File: config.mk
export PLATFORM = asap7
export DESIGN_NAME = scmp_ea_seq
export DESIGN_NICKNAME = d
export VERILOG_FILES = /design/src/rtl/scmp_microcode_pak.sv /design/src/rtl/scmp_ea_seq.sv
export SDC_FILE = /design/constraint.sdc
export NUM_CORES = 1
export LEC_CHECK = 0
export BUFFER_PORTS_ARGS = -buffer_cell BUFx2_ASAP7_75t_R
export CORE_ASPECT_RATIO = 0.6
export CORE_MARGIN = 1
export CORE_UTILIZATION = 56
export CORNER = BC
export DETAILED_ROUTE_END_ITERATION = 12
export PLACE_DENSITY_LB_ADDON = 0.08
export SYNTH_ARGS = -nofsm -noshare
export SYNTH_HDL_FRONTEND = slang
export SYNTH_SLANG_ARGS = --single-unit
export TNS_END_PERCENT = 5
File: constraint.sdc
# times in ps, capacitances in fF
create_clock -name clk -period 330 [get_ports clk]
set_clock_uncertainty 20 [all_clocks]
set_input_delay 82.5 -clock clk [delete_from_list [all_inputs] [get_ports clk]]
set_output_delay 82.5 -clock clk [all_outputs]
set_load 5 [all_outputs]
File: src/rtl/scmp_microcode_pak.sv
// Shared microcode definitions for the SC/MP datapath.
// Holds the ALU operation codes plus the effective-address sequencer's
// mode/state enums and the displacement value that selects the E register.
package scmp_microcode_pak;

    // ALU operation codes; NUL must stay at zero so an idle requester drives all-zero.
    typedef enum logic [3:0] {
        ALU_OP_NUL = 4'd0,
        ALU_OP_ADD = 4'd1,
        ALU_OP_AND = 4'd2,
        ALU_OP_OR  = 4'd3,
        ALU_OP_XOR = 4'd4,
        ALU_OP_SR  = 4'd5,
        ALU_OP_RR  = 4'd6
    } ALU_OP_t;

    // Indexed addressing leaves the pointer alone; auto-indexed writes it back.
    typedef enum logic {
        EA_MODE_IDX  = 1'b0,
        EA_MODE_AUTO = 1'b1
    } EA_MODE_t;

    // Effective-address sequencer states: low byte add, high byte add, result pulse.
    typedef enum logic [1:0] {
        IDLE = 2'd0,
        LO   = 2'd1,
        HI   = 2'd2,
        DONE = 2'd3
    } EA_STATE_t;

    // A displacement of -128 means "use the E register as the displacement".
    localparam logic [7:0] EA_DISP_USE_E = 8'h80;

endpackage

File: src/rtl/scmp_ea_seq.sv
// SC/MP effective-address sequencer.
// Borrows the shared 8-bit ALU for two cycles to form ptr + signed displacement
// with 4K page wrap, substituting E for a displacement of 0x80.
// Optional feature: define SCMP_EA_AUTOIDX_EN to enable auto-indexed
// (pre-decrement / post-increment) pointer write-back; without it every
// request is treated as plain indexed and the write-back outputs are tied to 0.
module scmp_ea_seq
    import scmp_microcode_pak::*;
(
    input  logic        clk,
    input  logic        rst_n,
    input  logic        req_valid_i,
    output logic        req_ready_o,
    input  EA_MODE_t    mode_i,
    input  logic [15:0] ptr_i,
    input  logic [7:0]  disp_i,
    input  logic [7:0]  e_i,
    output ALU_OP_t     alu_op_o,
    output logic [7:0]  alu_a_o,
    output logic [7:0]  alu_b_o,
    output logic        alu_cy_o,
    output logic        alu_hcy_sup_o,
    input  logic [7:0]  alu_res_i,
    input  logic        alu_cy_i,
    output logic        done_o,
    output logic [15:0] ea_o,
    output logic [15:0] ptr_wb_o,
    output logic        ptr_wb_en_o
);

    EA_STATE_t   state_q;
    EA_STATE_t   state_d;
    logic [15:0] ptr_q;
    logic [7:0]  disp_q;
    logic [7:0]  lo_q;
    logic        c_q;
    logic [15:0] ea_q;
    logic [15:0] sum;

    // The page nibble is carried straight through so the address wraps within 4K.
    assign sum = {ptr_q[15:12], alu_res_i[3:0], lo_q};

`ifdef SCMP_EA_AUTOIDX_EN
    EA_MODE_t    mode_q;
    logic [15:0] wb_q;
`else
    logic        unused_mode;
    assign unused_mode = ^mode_i;
`endif

    // State register.
    always_ff @(posedge clk or negedge rst_n) begin
        if (!rst_n) begin
            state_q <= IDLE;
        end else begin
            state_q <= state_d;
        end
    end

    // Next-state logic: a fixed four-cycle walk once a request is taken.
    always_comb begin
        state_d = state_q;
        case (state_q)
            IDLE:    if (req_valid_i) state_d = LO;
            LO:      state_d = HI;
            HI:      state_d = DONE;
            DONE:    state_d = IDLE;
            default: state_d = IDLE;
        endcase
    end

    // Output logic: drive the ALU operands for the current byte and the handshake.
    always_comb begin
        req_ready_o   = 1'b0;
        done_o        = 1'b0;
        alu_op_o      = ALU_OP_NUL;
        alu_a_o       = 8'h00;
        alu_b_o       = 8'h00;
        alu_cy_o      = 1'b0;
        alu_hcy_sup_o = 1'b0;
        case (state_q)
            IDLE: begin
                req_ready_o = 1'b1;
            end
            LO: begin
                alu_op_o = ALU_OP_ADD;
                alu_a_o  = ptr_q[7:0];
                alu_b_o  = disp_q;
            end
            HI: begin
                alu_op_o = ALU_OP_ADD;
                alu_a_o  = ptr_q[15:8];
                alu_b_o  = {8{disp_q[7]}};
                alu_cy_o = c_q;
            end
            DONE: begin
                done_o = 1'b1;
            end
            default: begin
                req_ready_o = 1'b0;
            end
        endcase
    end

    // Request capture, with E substituted for the 0x80 displacement (no recursion).
    always_ff @(posedge clk or negedge rst_n) begin
        if (!rst_n) begin
            ptr_q  <= 16'h0000;
            disp_q <= 8'h00;
        end else if (state_q == IDLE && req_valid_i) begin
            ptr_q  <= ptr_i;
            disp_q <= (disp_i == EA_DISP_USE_E) ? e_i : disp_i;
        end
    end

`ifdef SCMP_EA_AUTOIDX_EN
    // Mode is only kept when auto-indexing exists.
    always_ff @(posedge clk or negedge rst_n) begin
        if (!rst_n) begin
            mode_q <= EA_MODE_IDX;
        end else if (state_q == IDLE && req_valid_i) begin
            mode_q <= mode_i;
        end
    end
`endif

    // Low byte result and carry into the high byte.
    always_ff @(posedge clk or negedge rst_n) begin
        if (!rst_n) begin
            lo_q <= 8'h00;
            c_q  <= 1'b0;
        end else if (state_q == LO) begin
            lo_q <= alu_res_i;
            c_q  <= alu_cy_i;
        end
    end

    // Result registers load at the end of HI and hold until the next completion.
    always_ff @(posedge clk or negedge rst_n) begin
        if (!rst_n) begin
            ea_q <= 16'h0000;
`ifdef SCMP_EA_AUTOIDX_EN
            wb_q <= 16'h0000;
`endif
        end else if (state_q == HI) begin
`ifdef SCMP_EA_AUTOIDX_EN
            wb_q <= sum;
            if (mode_q == EA_MODE_AUTO && !disp_q[7]) begin
                ea_q <= ptr_q;
            end else begin
                ea_q <= sum;
            end
`else
            ea_q <= sum;
`endif
        end
    end

    assign ea_o = ea_q;

`ifdef SCMP_EA_AUTOIDX_EN
    assign ptr_wb_o    = wb_q;
    assign ptr_wb_en_o = (state_q == DONE) && (mode_q == EA_MODE_AUTO);
`else
    assign ptr_wb_o    = 16'h0000;
    assign ptr_wb_en_o = 1'b0;
`endif

endmodule

==> run metrics, run 1 <==
final core utilization between 70% and 80%; CTS Hold Bufs 0; Period Utilization, post-route around 96%; post-synthesis sequential area ratio approximately 49%; non-filler instance count after layout 447; Setup CP Type flop to primary output; Port Buffer Count 79; Setup crit end kind primary output; Clock Latency Late Sink 44 ps; share of the synthesized area in the top cell type approximately 49%; Post-Place Cells 434; vias in the first global route 2718; All-Layer GR Usage 8.764%; DIE AREA 109.4 µm²; clk buf depth 2; post-route ant nets 0; Core Region 67.07 µm²; CTS tree built; Vias 2765; VDD IR-drop max 0.01902 V; final critical-path required period 316.2 ps; Worst EP required 228 ps; WL/cell about 1.7 µm; worst min path class flop to flop; root cell of the clock tree BUFx4; die height around 8.5 µm; layout cell share with drive strength beyond 1 between 30% and 40%; I/O pins 102; FF-to-FF path depth 4; Initial DRC Count 78; Worst EP arrival 214 ps; row count 23; die width 12.85 µm; RSZ-0062 raised after global routing no; clock buffer count from CTS 5; count of different cell masters after synthesis 28; # DRC 0; Cells after Synth 273; first-pass GRT wire length about 1200 µm; Post-Route WL between 700 and 800 µm; r2r setup slk 105 ps; GRT overflow 0; Cell Pwr Density 30890 nW/µm²; DR pass1 iterations 4; antenna cells 0; Yosys top cell by area DFFASRHQNx1; post-route setup TNS 0 ps; hold_ws 20.21 ps; Slew @ Worst Pin 171.2 ps; final worst setup slack roughly 14 ps; Layout area overhead 20.63%; vias per std cell 6.186; Setup-failing EPs final 0; setup slack after placement 45.21 ps; largest net degree at the start of global routing 52; main area contributors after synthesis DFFASRHQNx1, AO21x1, AO21x2, NOR2x1, BUFx2; Synth Area per Inst 0.1449 µm²; gpl congestion 0.5161; fin. max-slew vios 0; crit-path max FO 11; critical path launch point type flop; cell depth of the worst hold path 1; Clock transition at path regs 22 ps; Max transition margin 46.49%; Mapped Area 39.57 µm²; Max-Cap Viols 0; CTS sink cnt 51; final hold vios 0; outcome completed; detailed placement HPWL roughly 560 µm; H-tree depth 2; fmax 3162 MHz; Initial Util 59.00%; Yosys warning count 1; Final nets 445; Leakage 0.02072 µW; Seq cells post-synth 51
==> critical path, cell delays in order (launching register included) <==
cell,delay [ps]
DFFASRHQNx1,63
BUFx3,30
OR3x2,42
OAI21x1,10
BUFx2,21
==> cells in the mapped netlist (all sizes together) <==
library cell,n
AND3,19
AO21,51
BUF,40
INV,35
OA21,9
AND2,9
DFFASRHQN,51
AND5,1
AOI211,1
TIELO,1
OAI22,8
TIEHI,1
OAI21,7
AOI21,5
NAND3,1
NAND2,4
AND4,7
OR3,1
NOR2,22
==> worst paths after layout <==
kind	startpoint	to
worst max register to register	state_q[1]$_DFFE_PN0P_	disp_q[4]$_DFFE_PN0P_
max in group asynchronous	rst_n	lo_q[0]$_DFFE_PN0P_
worst max-delay path	state_q[1]$_DFFE_PN0P_	alu_b_o[6]
worst min register to register	ea_o[14]$_DFFE_PN0P_	ea_o[14]$_DFFE_PN0P_
min in group asynchronous	rst_n	ptr_q[9]$_DFFE_PN0P_
worst min-delay path	ea_o[14]$_DFFE_PN0P_	ea_o[14]$_DFFE_PN0P_
==> where the power goes <==
part           total [µW]  internal (µW)  switching (µW)
combinational         857            363             494
sequential            484            405            79.3
clock                 133           54.8            78.4
total                1470            822             652
==> state kept, by name, indices dropped and copies added, names as in the netlist <==
| signal | count |
|---|---|
| ea_o | 16 |
| ptr_q | 16 |
| disp_q | 8 |
| lo_q | 8 |
| state_q | 2 |
| c_q | 1 |
==> final cells by class <==
class | count | area (µm²)
sequential | 51 | 19.33
fill | 394 | 19.33
multi-input combinational | 146 | 14.70
timing repair buffer | 89 | 6.751
tie | 72 | 3.149
inverter | 35 | 1.589
tap | 46 | 1.341
clock buffer | 6 | 0.6853
clock inverter | 2 | 0.1895
==> cell families after synthesis <==
family | Yosys count | synth area share (%)
compound gates | 81 | 21.30
buf+inv | 75 | 14.04
simple gates | 64 | 15.59
flops | 51 | 48.86
other cells | 2 | 0.2211
==> repair_timing <==
action / 4_1_cts / 5_1_grt
cloned: 0 / 1
pin swaps: 1 / 1
gates resized for setup: 1 / 0
setup buffers: 2 / 2
setup endpoints to repair: 16 / 13
==> layout by cell type, fill, tap and decap left out, types with 9 or more instances in the layout <==
master and n:
DFFASRHQNx1 51, TIELOx1 21, TIEHIx1 51, AND3x1 18, NOR2x1 22, INVx1 33
OA21x2 9, AND2x2 9, AO21x1 30, BUFx2 79, AO21x2 21
==> routing by layer <==
metal  routed length, µm  track usage, %  up-vias
M5                    53           3.623        0
M3                   335           16.42      217
M1                     -               -     1051
M6                     0               0        0
M2                   268           18.25     1441
M7                     0               0        -
M4                   115           5.046       56
==> metrics by stage <==
step / power [µW] / instance area (µm²)
floorplan: 1216 / 42.63
detailed placement: 1329 / 46.29
CTS: 1467 / 47.41
global placement: 1320 / 46.29
finish: 1474 / 47.73
global route: 1522 / 47.73
No activity file was read; power rests on OpenSTA's default activity.
==> inputs of run 2 (changes only) <==
CORE_UTILIZATION = 47   (was 56)
clock period = 260 ps   (was 330 ps; I/O delays follow)
==> run 2 against run 1 <==
The run now ends with negative setup slack unresolved. Critical endpoint unchanged. Highest routed layer unchanged. Combinational power increased by 37%. Final cell count grew 3.4%. Register-to-register slack lost 81 ps.
==> run metrics, run 2 (synthesized netlist as in run 1, its figures left out) <==
Worst EP arrival 181 ps; Setup-failing EPs final 15; fill count 516; outcome finished with violations; Setup crit end kind primary output; # DRC 0; FF-to-FF path depth 6; Initial DRC Count 110; VDD IR-drop max 0.007094 V; GRT overflow 0; CTS sink cnt between 50 and 60; hold_ws between 10 and 15 ps; post-route ant nets 0; crit-path max FO 7; combinational power share 60.7%; die width 13.85 µm; GRT Max-Usage Layer M2; H-tree depth 2; violated checks negative setup slack; Post-Route WL 817 µm; Worst EP required 175 ps; critical path launch point type flop; M4 usage 4.239%; Buf/Inv on CP 2; Vias roughly 2.8k; final hold vios 0; fmax around 3800 MHz; most frequent cells in the layout BUFx2, DFFASRHQNx1, TIEHIx1; Register Area 19.33 µm²; Seq pwr share a little under a third; All-Layer GR Usage 8.254%; largest net degree at the start of global routing 52; Max transition margin 61.83%; final critical-path required period 265.8 ps; Int Power 1100 µW; CP top delay family flip-flops; slowest CP cell DFFASRHQNx1; clk buf depth 2; root cell of the clock tree BUFx4; final core utilization 59.35%; Slew @ Worst Pin 122.1 ps; clock buffer count from CTS 5; Port Buffer Count 79; Layout area overhead 23.95%; Critical R2R Launch state_q[0]$_DFFE_PN0P_; Period Utilization, post-route 102.2%; final worst setup slack -5.776 ps; Clk pwr share 7.6%; Endpoint, Worst Hold ptr_q[3]$_DFFE_PN0P_; non-filler instance count after layout ~460; area of the multi-input gates between 10 and 15 µm²; total power draw about 1900 µW; Post-Place Cells 443; worst min path class primary input to flop; net switching power of the design 834.6 µW; DIE AREA 126.1 µm²; critical path cell sequence INVx2 -> OR3x2 -> OAI21x1 -> BUFx3; sw frac 43.15%; Crit path largest cell delay 53 ps; Clock Latency Late Sink 43 ps; CTS tree built; vias per std cell roughly 6.1; I/O pins 102; Initial Util a little under half; DR pass1 iterations 2; M3 usage in global routing 14.01%; die height about 9.1 µm; Cell Pwr Density roughly 39000 nW/µm²; vias in the first global route between 2k and 3k; r2r endpoint disp_q[6]$_DFFE_PN0P_; layout cell share with drive strength beyond 1 between 30% and 40%; Setup CP Type flop to primary output; detailed placement HPWL 565.6 µm; first-pass GRT wire length 1301 µm; RSZ-0062 raised after global routing yes; M2 Usage GRT 19.12%; r2r setup slk 23 ps; Clock transition at path regs 21 ps; Core Region slightly above 80 µm²; Hold Path Origin ptr_i[3]; fin. max-slew vios 0; cell depth of the worst hold path 2; Max-Cap Viols 0; Final nets 455; WL/cell 1.768 µm; Leakage between 0.02 and 0.025 µW; gpl congestion approximately 0.55; row count 26; commonest non-fill, non-tap cell in the layout BUFx2; antenna cells 0
[run 2: cell count changes in the layout (fill, tap and decap cells not counted), sizes merged]
cell | before | now
INV | 37 | 36
BUF | 95 | 106
NAND2 | 5 | 4
[run 2: stage by stage]
step | instance area (µm²) | setup TNS [ps] | setup slack, ps
after floorplan | 42.63 | 0 | 30.07
after global placement | 46.85 | 0 | 15.48
after detailed placement | 46.85 | 0 | 14.98
after CTS | 49.03 | -55.11 | -5.904
after global routing | 49.05 | -121.7 | -12.04
final | 49.05 | -36.55 | -5.776
[run 2: timing repair]
| action | CTS | global route |
|---|---|---|
| pin swaps | 7 | 1 |
| endpoints found under the setup margin | 18 | 18 |
| hold endpoints to repair | 0 | 0 |
| hold buffers | 0 | 0 |
| gates cloned | 1 | 0 |
| resized for setup | 21 | 1 |
| setup buffers | 11 | 0 |
[run 2: layer usage]
layer	wire length [µm]	vias to the layer above
M7	0	-
M1	-	1069
M4	111	60
M6	0	0
M2	313	1509
M5	52	0
M3	340	202
[run 2: how the worst max path moves through the flow]
stage                                start           to  slack (ps)  cells after the start
CTS                 state_q[0]$_DFFE_PN0P_   alu_b_o[6]          -6                      4
detailed placement  state_q[1]$_DFFE_PN0P_   alu_a_o[4]          15                      4
global placement    state_q[1]$_DFFE_PN0P_   alu_a_o[4]          15                      4
floorplan           state_q[0]$_DFFE_PN0P_  alu_op_o[0]          30                      5
global route        state_q[0]$_DFFE_PN0P_   alu_b_o[2]         -12                      4
finish              state_q[0]$_DFFE_PN0P_   alu_b_o[6]          -6                      4
[run 2: area by class of cell]
cell class | instances | share of cell area, %
timing repair buffer | 100 | 16.65
clock buffer | 6 | 1.189
inverter | 35 | 3.300
tie | 72 | 6.421
sequential | 51 | 39.42
multi-input combinational | 145 | 29.79
clock inverter | 1 | 0.1486
tap | 52 | 3.092
[run 2: power groups by stage]
stage                     Sequential [µW]  Clock, µW  Combinational [µW]
after global placement                626          0                1070
after global routing                  621        157                1230
after floorplan                       615          0                 928
after detailed placement              628          0                1080
final                                 612        148                1170
after CTS                             613        149                1180
==> inputs of run 3 (changes only) <==
clock period = 235 ps   (was 260 ps; I/O delays follow)
==> run 3 against run 2 <==
The run still ends with negative setup slack unresolved. Die area unchanged. Worst hold slack worse by 7.1 ps. First-iteration DRC count shrank 65%. Routed wire length is 1.1% lower. Clock power increased by 41%. Final cell count is 0.22% higher. Via count shrank 0.39%. Utilization rose by 0.76 points. Largest power group unchanged. Highest routed layer unchanged.
==> run metrics, run 3 (synthesized netlist as in run 1, its figures left out) <==
detailed placement HPWL between 500 and 600 µm; Core Region approximately 83 µm²; Worst EP arrival 183 ps; Setup crit end kind primary output; row count 26; Critical R2R Launch state_q[0]$_DFFE_PN0P_; commonest non-fill, non-tap cell in the layout BUFx2; antenna cells 0; post-route ant nets 0; WL/cell 1.745 µm; clock buffer count from CTS 5; first-pass GRT wire length 1280 µm; VDD IR-drop max 0.007394 V; clk buf depth 2; r2r endpoint disp_q[1]$_DFFE_PN0P_; fill count ~500; path length in cells of the critical path 4; Endpoint, Worst Hold ptr_q[3]$_DFFE_PN0P_; fin. max-slew vios 0; largest net degree at the start of global routing between 50 and 60; RSZ-0062 raised after global routing yes; Buf/Inv on CP 2; violated checks negative setup slack; Max-Cap Viols 0; fmax 3823 MHz; final hold vios 0; layout cell share with drive strength beyond 1 about 37%; DIE AREA ~130 µm²; CTS Hold Bufs 0; Initial DRC Count 38; outcome finished with violations; root cell of the clock tree BUFx4; Leakage between 0.02 and 0.025 µW; gpl congestion 0.5211; Max transition margin 77.01%; Setup CP Type flop to primary output; FF-to-FF path depth 6; final worst setup slack -26.55 ps; crit-path max FO 7; most frequent cells in the layout BUFx2, DFFASRHQNx1, TIEHIx1; Port Buffer Count 79; CP top delay family flip-flops; cell depth of the worst hold path 2; worst min path class primary input to flop; CTS sink cnt 51; Slew @ Worst Pin 73.56 ps; Layout area overhead 25.53%; Setup-failing EPs final 20; total power draw 2205 µW; Clock Latency Late Sink 44 ps; Initial Util 47.88%; Period Utilization, post-route 111.3%; Cell Pwr Density roughly 44000 nW/µm²; die height 9.107 µm; slowest CP cell DFFASRHQNx1; Crit path largest cell delay 54 ps; # DRC 0; r2r setup slk about 1.8 ps; setup slack after placement approximately 5.5 ps; CTS tree built; final core utilization between 60% and 70%; post-route setup TNS -421.1 ps; vias in the first global route 2762; GRT overflow 0; Final nets 455; die width between 10 and 15 µm; Hold Path Origin ptr_i[3]; Post-Place Cells 444; critical path cell sequence INVx2 -> OR3x2 -> OAI21x1 -> BUFx3; critical path launch point type flop; Vias ~2.8k; All-Layer GR Usage 8.092%; Worst EP required 156 ps; vias per std cell 6.110; H-tree depth 2; I/O pins 102; Post-Route WL 808 µm; Clock transition at path regs 21 ps; final critical-path required period 261.6 ps; DR pass1 iterations 4; non-filler instance count after layout 463
[run 3: cell types whose count changed in the layout (fill, tap and decap cells not counted), sizes merged]
| cell | previous run | this run |
|---|---|---|
| BUF | 106 | 107 |
[run 3: cell type report]
cell class | count | area [µm²] | area share [%]
Tie cell | 72 | 3.149 | 6.340
Tap cell | 52 | 1.516 | 3.053
Sequential cell | 51 | 19.33 | 38.92
Multi-Input combinational cell | 145 | 14.67 | 29.53
Timing Repair Buffer | 100 | 8.427 | 16.97
Clock buffer | 7 | 0.9185 | 1.849
Inverter | 35 | 1.589 | 3.199
Clock inverter | 1 | 0.07290 | 0.1468
[run 3: stage by stage]
stage | hold slack, ps | area [µm²]
after floorplan | 18.08 | 42.63
after CTS | 3.952 | 49.67
final | 4.422 | 49.67
after global placement | 19.41 | 47.05
after global routing | 2.131 | 49.67
after detailed placement | 19.38 | 47.05
[run 3: worst max-delay path by stage]
stage,from,end,slack (ps)
6_report,state_q[0]$_DFFE_PN0P_,alu_b_o[6],-27
5_1_grt,state_q[0]$_DFFE_PN0P_,alu_b_o[1],-32
4_1_cts,state_q[0]$_DFFE_PN0P_,alu_b_o[6],-25
3_5_place_dp,state_q[1]$_DFFE_PN0P_,alu_b_o[6],5
3_3_place_gp,state_q[1]$_DFFE_PN0P_,alu_b_o[6],5
2_1_floorplan,state_q[0]$_DFFE_PN0P_,alu_op_o[0],11
[run 3: worst reg2reg max path, stage delays in order, from the launching register on]
cell         delay [ps]
DFFASRHQNx1          54
BUFx10               22
BUFx6f               13
BUFx3                22
AND3x4               49
AND2x2               29
AO21x2               15
[run 3: routing by layer]
| metal | wire (µm) | global-route usage [%] | share of wire (%) |
|---|---|---|---|
| M7 | 0 | 0 | 0 |
| M6 | 0 | 0 | 0 |
| M5 | 53 | 3.670 | 6.6 |
| M4 | 96 | 4.302 | 12 |
| M3 | 347 | 14.45 | 43 |
| M2 | 309 | 17.58 | 38 |
[run 3: what timing repair did]
| action | CTS | global route |
|---|---|---|
| gates cloned | 1 | 0 |
| setup endpoints to repair | 20 | 24 |
| pin swaps | 7 | 2 |
| setup buffers | 10 | 0 |
| resized for setup | 27 | 0 |
[run 3: power breakdown]
group          internal, µW  total [µW]  leakage, µW  switching (µW)
registers               568         677      0.00593             108
logic                   604        1320       0.0161             715
clock network           101         209     0.000810             108
